==> config.mk <==
export PLATFORM = ihp-sg13g2
export DESIGN_NAME = iq_upsampler
export DESIGN_NICKNAME = d
export VERILOG_FILES = /design/src/rtl/iq_upsampler.sv
export SDC_FILE = /design/constraint.sdc
export NUM_CORES = 1
export LEC_CHECK = 0
export BUFFER_PORTS_ARGS = -buffer_cell sg13g2_buf_2
export CAP_MARGIN = 10
export CORE_AREA = 18 18 508 511
export CTS_CLUSTER_SIZE = 8
export DETAILED_ROUTE_END_ITERATION = 8
export DIE_AREA = 0 0 526 529
export PLACE_DENSITY = 0.41
export SLEW_MARGIN = 0
export SYNTH_ARGS = -nofsm -noshare
export SYNTH_HDL_FRONTEND = slang
export SYNTH_SLANG_ARGS = --single-unit
export TNS_END_PERCENT = 10
==> constraint.sdc <==
create_clock -name clk_bb_i -period 5.5 [get_ports clk_bb_i]
set_input_delay 0 -clock clk_bb_i [delete_from_list [all_inputs] [get_ports clk_bb_i]]
set_output_delay 0 -clock clk_bb_i [all_outputs]
set_load 0.03 [all_outputs]
==> src/rtl/iq_upsampler.sv <==
// iq_upsampler: baseband TX stage placed after the symbol mapper.
// Accepts one packed I/Q symbol per input beat, scales it by a signed Q2.14 gain
// (round half up, saturate to 16 bits) and expands it into Lq output samples,
// either zero-stuffed or sample-and-hold. The input TLAST is moved onto the final
// output sample of that symbol.
//
// Ports:
//   clk_bb_i      baseband clock, rising edge
//   rst_i         synchronous active-high reset
//   cfg_l_i       upsample factor (0 -> 1, above MAX_L -> MAX_L)
//   cfg_hold_i    0 = zero-stuff, 1 = sample-and-hold
//   cfg_gain_i    signed Q2.14 gain, 0x4000 = unity
//   sat_clr_i     clears the sticky saturation flag
//   in_valid_i / in_ready_o / in_data_i / in_last_i      symbol input (I = [31:16], Q = [15:0])
//   out_valid_o / out_ready_i / out_data_o / out_last_o  sample output
//   sat_flag_o    sticky: some scaled I or Q component was clamped
module iq_upsampler #(
  parameter int unsigned MAX_L = 16,
  parameter int unsigned LW    = 5
) (
  input  logic          clk_bb_i,
  input  logic          rst_i,
  input  logic [LW-1:0] cfg_l_i,
  input  logic          cfg_hold_i,
  input  logic [15:0]   cfg_gain_i,
  input  logic          sat_clr_i,
  input  logic          in_valid_i,
  output logic          in_ready_o,
  input  logic [31:0]   in_data_i,
  input  logic          in_last_i,
  output logic          out_valid_o,
  input  logic          out_ready_i,
  output logic [31:0]   out_data_o,
  output logic          out_last_o,
  output logic          sat_flag_o
);

  typedef enum logic [0:0] {StIdle, StEmit} state_e;

  localparam logic [LW-1:0] MaxLq = LW'(MAX_L);

  state_e        state_q;
  logic [LW-1:0] ph_q;
  logic [LW-1:0] lq_q;
  logic          hold_q;
  logic          last_q;
  logic [31:0]   sym_q;
  logic          sat_q;

  logic [LW-1:0] lq_in;
  logic [16:0]   scaled_i;
  logic [16:0]   scaled_q;
  logic          last_ph;
  logic          out_fire;
  logic          accept;
  logic          sat_d;

  // Returns {clamped, value}. |p| <= 2^30, so the rounding add cannot overflow.
  function automatic logic [16:0] scale_comp(input logic signed [15:0] x,
                                             input logic signed [15:0] g);
    logic signed [31:0] p;
    logic signed [31:0] r;
    p = 32'(x) * 32'(g);
    r = (p + 32'sd8192) >>> 14;
    if (r > 32'sd32767) begin
      return {1'b1, 16'h7fff};
    end else if (r < -32'sd32768) begin
      return {1'b1, 16'h8000};
    end else begin
      return {1'b0, r[15:0]};
    end
  endfunction

  always_comb begin
    lq_in = cfg_l_i;
    if (cfg_l_i == '0) begin
      lq_in = LW'(1);
    end else if (32'(cfg_l_i) > MAX_L) begin
      lq_in = MaxLq;
    end
  end

  always_comb begin
    scaled_i = scale_comp(in_data_i[31:16], cfg_gain_i);
    scaled_q = scale_comp(in_data_i[15:0], cfg_gain_i);
  end

  always_comb begin
    out_valid_o = (state_q == StEmit);
    last_ph     = (ph_q == lq_q - LW'(1));
    out_fire    = out_valid_o && out_ready_i;
    // A new symbol may enter in the same cycle the previous final sample leaves.
    in_ready_o  = !rst_i && ((state_q == StIdle) || (out_fire && last_ph));
    accept      = in_valid_i && in_ready_o;
    out_data_o  = (out_valid_o && ((ph_q == '0) || hold_q)) ? sym_q : 32'h0;
    out_last_o  = out_valid_o && last_q && last_ph;
    sat_flag_o  = sat_q;
  end

  // A fresh saturation takes priority over a simultaneous clear.
  always_comb begin
    sat_d = sat_q;
    if (sat_clr_i) begin
      sat_d = 1'b0;
    end
    if (accept && (scaled_i[16] || scaled_q[16])) begin
      sat_d = 1'b1;
    end
  end

  always_ff @(posedge clk_bb_i) begin
    if (rst_i) begin
      state_q <= StIdle;
      ph_q    <= '0;
      lq_q    <= LW'(1);
      hold_q  <= 1'b0;
      last_q  <= 1'b0;
      sym_q   <= '0;
      sat_q   <= 1'b0;
    end else begin
      sat_q <= sat_d;
      // Symbol parameters are latched only on acceptance, so later cfg changes
      // never touch the symbol being emitted.
      if (accept) begin
        sym_q  <= {scaled_i[15:0], scaled_q[15:0]};
        lq_q   <= lq_in;
        hold_q <= cfg_hold_i;
        last_q <= in_last_i;
      end
      unique case (state_q)
        StIdle: begin
          if (accept) begin
            state_q <= StEmit;
            ph_q    <= '0;
          end
        end
        StEmit: begin
          if (out_fire) begin
            if (!last_ph) begin
              ph_q <= ph_q + LW'(1);
            end else if (accept) begin
              ph_q <= '0;
            end else begin
              state_q <= StIdle;
              ph_q    <= '0;
            end
          end
        end
        default: begin
          state_q <= StIdle;
          ph_q    <= '0;
        end
      endcase
    end
  end

endmodule

==> results of run 1 <==
## synth_stat cells (all sizes together), types with 22 or more instances
master  count
nor2b     132
or3        22
a21o      111
or2       130
nor3       63
nand2b    128
a21oi     307
buf       535
o21ai     546
mux2       66
nor2      334
nand3      81
dfrbpq     46
a221oi     66
nand4      90
xnor2     762
and3       36
a22oi     144
and2      180
xor2      264
inv       124
nand2     834
## placed cells by master, fill, tap and decap left out, drive strengths merged, types with 22 or more instances in the layout
master	netlist	routed
nor2b	132	132
tiehi	1	46
nor3	63	63
inv	124	126
and3	36	36
a21o	111	111
and2	180	180
dfrbpq	46	46
nand2b	128	128
a21oi	307	307
mux2	66	66
xnor2	762	762
a22oi	144	144
or3	22	22
nand4	90	90
a221oi	66	66
nand2	834	834
xor2	264	264
o21ai	546	546
nand3	81	81
or2	130	130
buf	535	467
nor2	334	334
## power breakdown
part           internal [mW]  total [mW]  switching, mW
logic                   5.06        12.8           7.73
registers              0.628       0.652         0.0246
clock network          0.239       0.372          0.121
## cells by family (layout without fill, tap and decap cells)
logic type	Yosys count	after routing	share of synthesized area [%]
buffers and inverters	659	596	13.4
multiplexers	66	66	2.18
XOR/XNOR	1026	1026	27.1
flip-flops	46	46	4.10
AND/OR/NAND/NOR	2089	2089	31.8
AO/OA/AOI/OAI	1174	1174	21.4
other	1	46	0.0132
## per-stage QoR
step / hold WS, ns / TNS [ns] / utilization, %
finish: 0.0563 / 0 / 21.9
global route: 0.0526 / -0.0106 / 21.9
CTS: 0.0261 / 0 / 21.9
detailed placement: 0.190 / 0 / 21.7
global placement: 0.189 / 0 / 21.7
floorplan: 0.0997 / 0 / -
## path summary, 6_finish.rpt
path,startpoint,end,slack (ns),depth (start not counted)
setup / recovery,in_data_i[6],sym_q[2],0.53,32
hold / removal,cfg_l_i[4],lq_q[2],0.06,4
setup reg to reg,lq_q[2],sym_q[22],3.02,13
hold reg to reg,sym_q[31],sym_q[31],0.30,2
## layer usage
layer,GRT usage (%),up-vias,routed length (um)
Metal3,10.4,440,62600
Metal5,0,-,16
Metal2,14.0,14046,68300
Metal4,0.00594,2,2490
Metal1,-,16557,-
## layout make-up
type	count	area, um^2	area share (%)
timing repair buffer	461	3610	6.86
inverter	124	679	1.29
clock inverter	2	10.9	0.0207
tie	46	334	0.635
multi-input combinational	4355	45300	86.1
clock buffer	9	408	0.776
sequential	46	2250	4.28
## worst max-delay path, delay by kind of cell
kind	cells	cell delay, ns
buffers and inverters	6	1.10
and+or+nand+nor	7	0.93
muxes	1	0.12
AOI/OAI and AO/OA	11	1.71
xor gates and xnor gates	7	1.16
## sequential cells by signal, indices dropped and copies added (netlist names)
name / count
ph_q: 5
out_valid_o: 1
sym_q: 32
last_q: 1
sat_flag_o: 1
hold_q: 1
lq_q: 5
## what timing repair did
| item | CTS | global route |
|---|---|---|
| setup endpoints to repair | 0 | 14 |
| endpoints found under the hold margin | 3 | 0 |
| hold buffers | 3 | 0 |
| setup buffers | 0 | 3 |
==> results.json, run 1 <==
{
  "status": "finished clean",
  "hpwl_um": 116000,
  "synth_top_flop_cell": "dfrbpq_1",
  "wl_per_cell_um": 26.5,
  "cts_inserted_buffers": 9,
  "dieArea_um2": 278000,
  "dp_cells": 5026,
  "cp_slowest_stage_delay_ns": 0.28,
  "finalNonFillerCells": 5043,
  "setup_viol": 0,
  "boundaryPins": 96,
  "power_density_nw_per_um2": 263,
  "track_usage_pct": 6.02,
  "cp-end-kind": "flop",
  "fillers": 17669,
  "clockBufferDepth": 2,
  "ir_drop_uv": 17400,
  "grt_pass1_vias": 31084,
  "fin_ws_ns": 0.535,
  "ctsResizeCount": 0,
  "h-tree-depth": 3,
  "critPathKind": "primary input to flop",
  "hold_viol": 0,
  "relSlewSlack_pct": 82.5,
  "coreArea_um2": 241000,
  "die_h_um": 529,
  "cp_data_required_time_ns": 5.56,
  "max_freq_mhz": 201,
  "clock_sinks": 46,
  "startpoint_type": "primary input",
  "worstPathArrival_ns": 5.02,
  "syn_to_final_growth_pct": -4.22,
  "well_tap_count": 0,
  "dp_slack_ns": 0.299,
  "period_share_pct": 90.3,
  "grt_setup_unrepaired": "true",
  "io_buffer_count": 95,
  "grt_max_degree": 9,
  "post-route-min-period_ns": 4.97,
  "grt_pass1_wl_um": 205000,
  "drive_gt1_share_pct": 3.11,
  "root_buffer": "buf_16",
  "crit_path_top_delay_cell": "o21ai_1",
  "syn_inst": 5061,
  "viasPerCell": 6.16,
  "placed_cell_area_um2": 52100,
  "overflow": 0,
  "dieWidth_um": 526,
  "skew_ns": 0.00473,
  "drc_errors": 0,
  "start_util_pct": 22.8,
  "synth_area_um2": 54900,
  "cts_tree": "built",
  "wl_um": 133000,
  "synth_seq_cells": 46,
  "rows": 130,
  "diodes": 0,
  "drt.antenna.violating_nets": 0,
  "drv_fanout": 0,
  "drt-initial-drc-count": 1454,
  "clk_latency_ns": 0.17,
  "final_area_um2": 52600,
  "avgSynthCellArea_um2": 10.9,
  "netlist-cell-type-count": 39,
  "ys_warn_count": 1,
  "layout.nets": 5103,
  "path_clk_slew_ns": 0.03,
  "netlist.top_cell.by_area": "xnor2_1",
  "max-cap-violations": 0,
  "synth.area.top_cells": "xnor2_1 20%, nand2_1 11%, o21ai_1 9.0%",
  "power_mw": 13.8,
  "crit_fanout": 8,
  "antenna_found_initial": 0,
  "leakagePower_nw": 11800,
  "seq_area_frac_synth_pct": 4.10,
  "hp-class": "primary input to flop",
  "worst_slew_pin_slew_ns": 0.438,
  "dr.pass1.iters": 5,
  "slew_violations": 0,
  "gp_congestion": 0.483,
  "synth_top_cell_area_share_pct": 20.1,
  "vias": 31045
}
(Power assumes the default switching activity.)
==> inputs of run 2 (changes only) <==
--- a/config.mk
+++ b/config.mk
@@ -5,13 +5,14 @@
 export SDC_FILE = /design/constraint.sdc
 export NUM_CORES = 1
 export LEC_CHECK = 0
+export ABC_AREA = 1
 export BUFFER_PORTS_ARGS = -buffer_cell sg13g2_buf_2
 export CAP_MARGIN = 10
-export CORE_AREA = 18 18 508 511
+export CORE_AREA = 18 18 351 354
 export CTS_CLUSTER_SIZE = 8
 export DETAILED_ROUTE_END_ITERATION = 8
-export DIE_AREA = 0 0 526 529
-export PLACE_DENSITY = 0.41
+export DIE_AREA = 0 0 369 372
+export PLACE_DENSITY = 0.6
 export SLEW_MARGIN = 0
 export SYNTH_ARGS = -nofsm -noshare
 export SYNTH_HDL_FRONTEND = slang
==> run 2 against run 1 <==
  * Final area is 17% lower
  * Core utilization grew 18 points
  * Global-route usage increased by 2.3 points
  * Register-to-register slack better by 0.28 ns
  * Sequential share of layout area rose by 0.87 points
  * Die area shrank 51%
  * First-iteration DRC count decreased by 38%
  * Via count down 23%
  * Non-clock buffer count decreased by 201
  * Critical endpoint is now sym_q[27]
  * Largest cell class unchanged
==> results.json, run 2 <==
{
  "reg2reg_to": "ph_q[4]",
  "synth_seq_cells": 46,
  "max-cap-violations": 0,
  "grt_pass1_vias": 23821,
  "status": "finished clean",
  "synth-compound-area-share_pct": 13.6,
  "relSlewSlack_pct": 81.2,
  "cp_slowest_stage_delay_ns": 0.19,
  "seq_area_frac_synth_pct": 5.14,
  "grt_pass1_wl_um": 142000,
  "dp_cells": 4354,
  "post-cts-setup-buffer-count": 0,
  "top_usage_layer": "Metal2",
  "crit_family": "simple AND/OR/NAND/NOR gates",
  "start_util_pct": 39.6,
  "routedLengthmetal2_um": 46400,
  "slew_violations": 0,
  "clockBufferDepth": 2,
  "skew_ns": 0.00432,
  "grt_setup_unrepaired": "false",
  "dieWidth_um": 369,
  "ctsHoldBuffers": 3,
  "drt.antenna.violating_nets": 0,
  "crit_fanout": 8,
  "r2r_cells": 18,
  "cts_tree": "built",
  "synthXorXnorAreaFrac_pct": 32.3,
  "synth_commonest_cells": "921 x nand2_1, 563 x xnor2_1, 424 x inv_1",
  "dieArea_um2": 137000,
  "regMostFlops": "sym_q",
  "syn_to_final_growth_pct": -0.281,
  "wl_metal3_um": 40000,
  "path_buf_inv": 9,
  "crit_top_cell": "nand2_2",
  "viasPerCell": 5.45,
  "post-route-min-period_ns": 4.41,
  "worstPathArrival_ns": 4.45,
  "ctsResizeCount": 0,
  "critPathKind": "primary input to flop",
  "synth_top_cell_area_share_pct": 18.6,
  "r2r_start": "lq_q[0]",
  "well_tap_count": 0,
  "die_h_um": 372,
  "synth_comb_area_leader": "simple AND/OR/NAND/NOR gates",
  "grt_util_metal2_pct": 19.7,
  "cts_inserted_buffers": 9,
  "synth_area_um2": 43800,
  "drc_errors": 0,
  "h-tree-depth": 3,
  "overflow": 0,
  "dr.pass1.iters": 5,
  "metal4_usage_pct": 0,
  "startpoint_type": "primary input",
  "clk_latency_ns": 0.17,
  "avgSynthCellArea_um2": 10.3,
  "final_cell_mix": "921 x nand2_1, 563 x xnor2_1, 426 x inv_1",
  "crit_path_top_delay_cell": "buf_1",
  "vias": 23806,
  "crit_cells": 50,
  "wl_per_cell_um": 20.2,
  "finalNonFillerCells": 4368,
  "max_freq_mhz": 227,
  "rrSetupSlack_ns": 3.30,
  "root_buffer": "buf_16",
  "cp_data_required_time_ns": 5.54,
  "use_metal3_pct": 14.1,
  "worst_slew_pin_slew_ns": 0.472,
  "synth.area.top_cells": "xnor2_1 19%, nand2_1 15%, xor2_1 14%",
  "syn_inst": 4248,
  "ys_warn_count": 1,
  "antenna_found_initial": 0,
  "yosysMostFrequentCell": "nand2_1",
  "diodes": 0,
  "netlist-cell-type-count": 33,
  "drive_gt1_share_pct": 4.83,
  "cp-end-kind": "flop",
  "cp-startpoint": "cfg_gain_i[2]",
  "wl_metal4_um": 1740,
  "netlist.top_cell.by_area": "xnor2_1",
  "hpwl_um": 77400,
  "clock_sinks": 46,
  "reg_top3": "sym_q x32, lq_q x5, ph_q x5",
  "path_clk_slew_ns": 0.02,
  "hold_viol": 0,
  "gp_congestion": 0.476,
  "track_usage_pct": 8.33,
  "setup_viol": 0,
  "boundaryPins": 96,
  "grt_max_degree": 9,
  "drv_fanout": 0,
  "synth_top_flop_cell": "dfrbpq_1",
  "drt-initial-drc-count": 900,
  "fin_tns_setup_ns": 0,
  "layout_commonest_cell": "nand2_1",
  "synthMuxAreaShare_pct": 0,
  "rows": 88,
  "period_share_pct": 80.2,
  "coreArea_um2": 111000,
  "endpoint": "sym_q[27]",
  "hp-class": "primary input to flop",
  "layout.nets": 4428,
  "io_buffer_count": 95,
  "wl_um": 88200,
  "synth_simple_gate_area_share_pct": 36.7,
  "largest_reg_flops": 32
}
run 2: cell types whose count changed in the layout (fill, tap and decap cells not counted), sizes merged, moves of 49 or more:
cell,previous run,this run
o21ai,546,99
inv,126,434
buf,467,266
xnor2,762,563
nand2,834,1002
xor2,264,413
or2,130,15
nand3,81,172
nand4,90,3
a22oi,144,64
a221oi,66,0
mux2,66,0
and2,180,131
run 2: cell families after synthesis:
| logic type | count (synthesis) |
|---|---|
| and+or+nand+nor | 2005 |
| xor gates and xnor gates | 976 |
| buffers and inverters | 628 |
| AOI/OAI and AO/OA | 592 |
| DFF | 46 |
| other | 1 |
run 2: final cells by class:
class                   instances  area (um^2)
clock buffers                   9          408
clock inverters                 2         10.9
fillers                      7659        66900
inverters                     432         2380
multi-input cells            3573        36200
flip-flops and latches         46         2250
tie cells                      46          334
repair buffers                260         2090
run 2: layer usage:
metal	vias to the layer above	part of all wire [%]
Metal5	-	0
Metal4	0	2.0
Metal3	287	45
Metal2	10213	53
Metal1	13306	-
run 2: through the flow:
stage                     hold WS [ns]  utilization [%]  cell area, um^2  setup slack, ns
final                           0.0363             39.5            43700             1.09
after global routing            0.0332             39.5            43700            0.530
after floorplan                  0.111                -            44200             1.95
after global placement           0.184             39.1            43200            0.982
after detailed placement         0.181             39.1            43200            0.896
after CTS                      0.00351             39.5            43700             1.08
run 2: how the worst min path moves through the flow:
| stage | slack, ns | depth (start not counted) | to | from |
|---|---|---|---|---|
| 2_1_floorplan | 0.11 | 2 | hold_q | cfg_hold_i |
| 3_3_place_gp | 0.18 | 3 | hold_q | cfg_hold_i |
| 3_5_place_dp | 0.18 | 3 | hold_q | cfg_hold_i |
| 4_1_cts | 0.004 | 3 | last_q | in_last_i |
| 5_1_grt | 0.03 | 3 | last_q | in_last_i |
| 6_report | 0.04 | 3 | lq_q[2] | cfg_l_i[2] |
run 2: worst min-delay path, cell delays in order:
cell and delay, ns:
buf_2 0.06, a22oi_1 0.07, nor2_1 0.04
Power of run 2 is not shown: default switching activity piles up to over one toggle a cycle in this logic, so the estimate is an artifact.
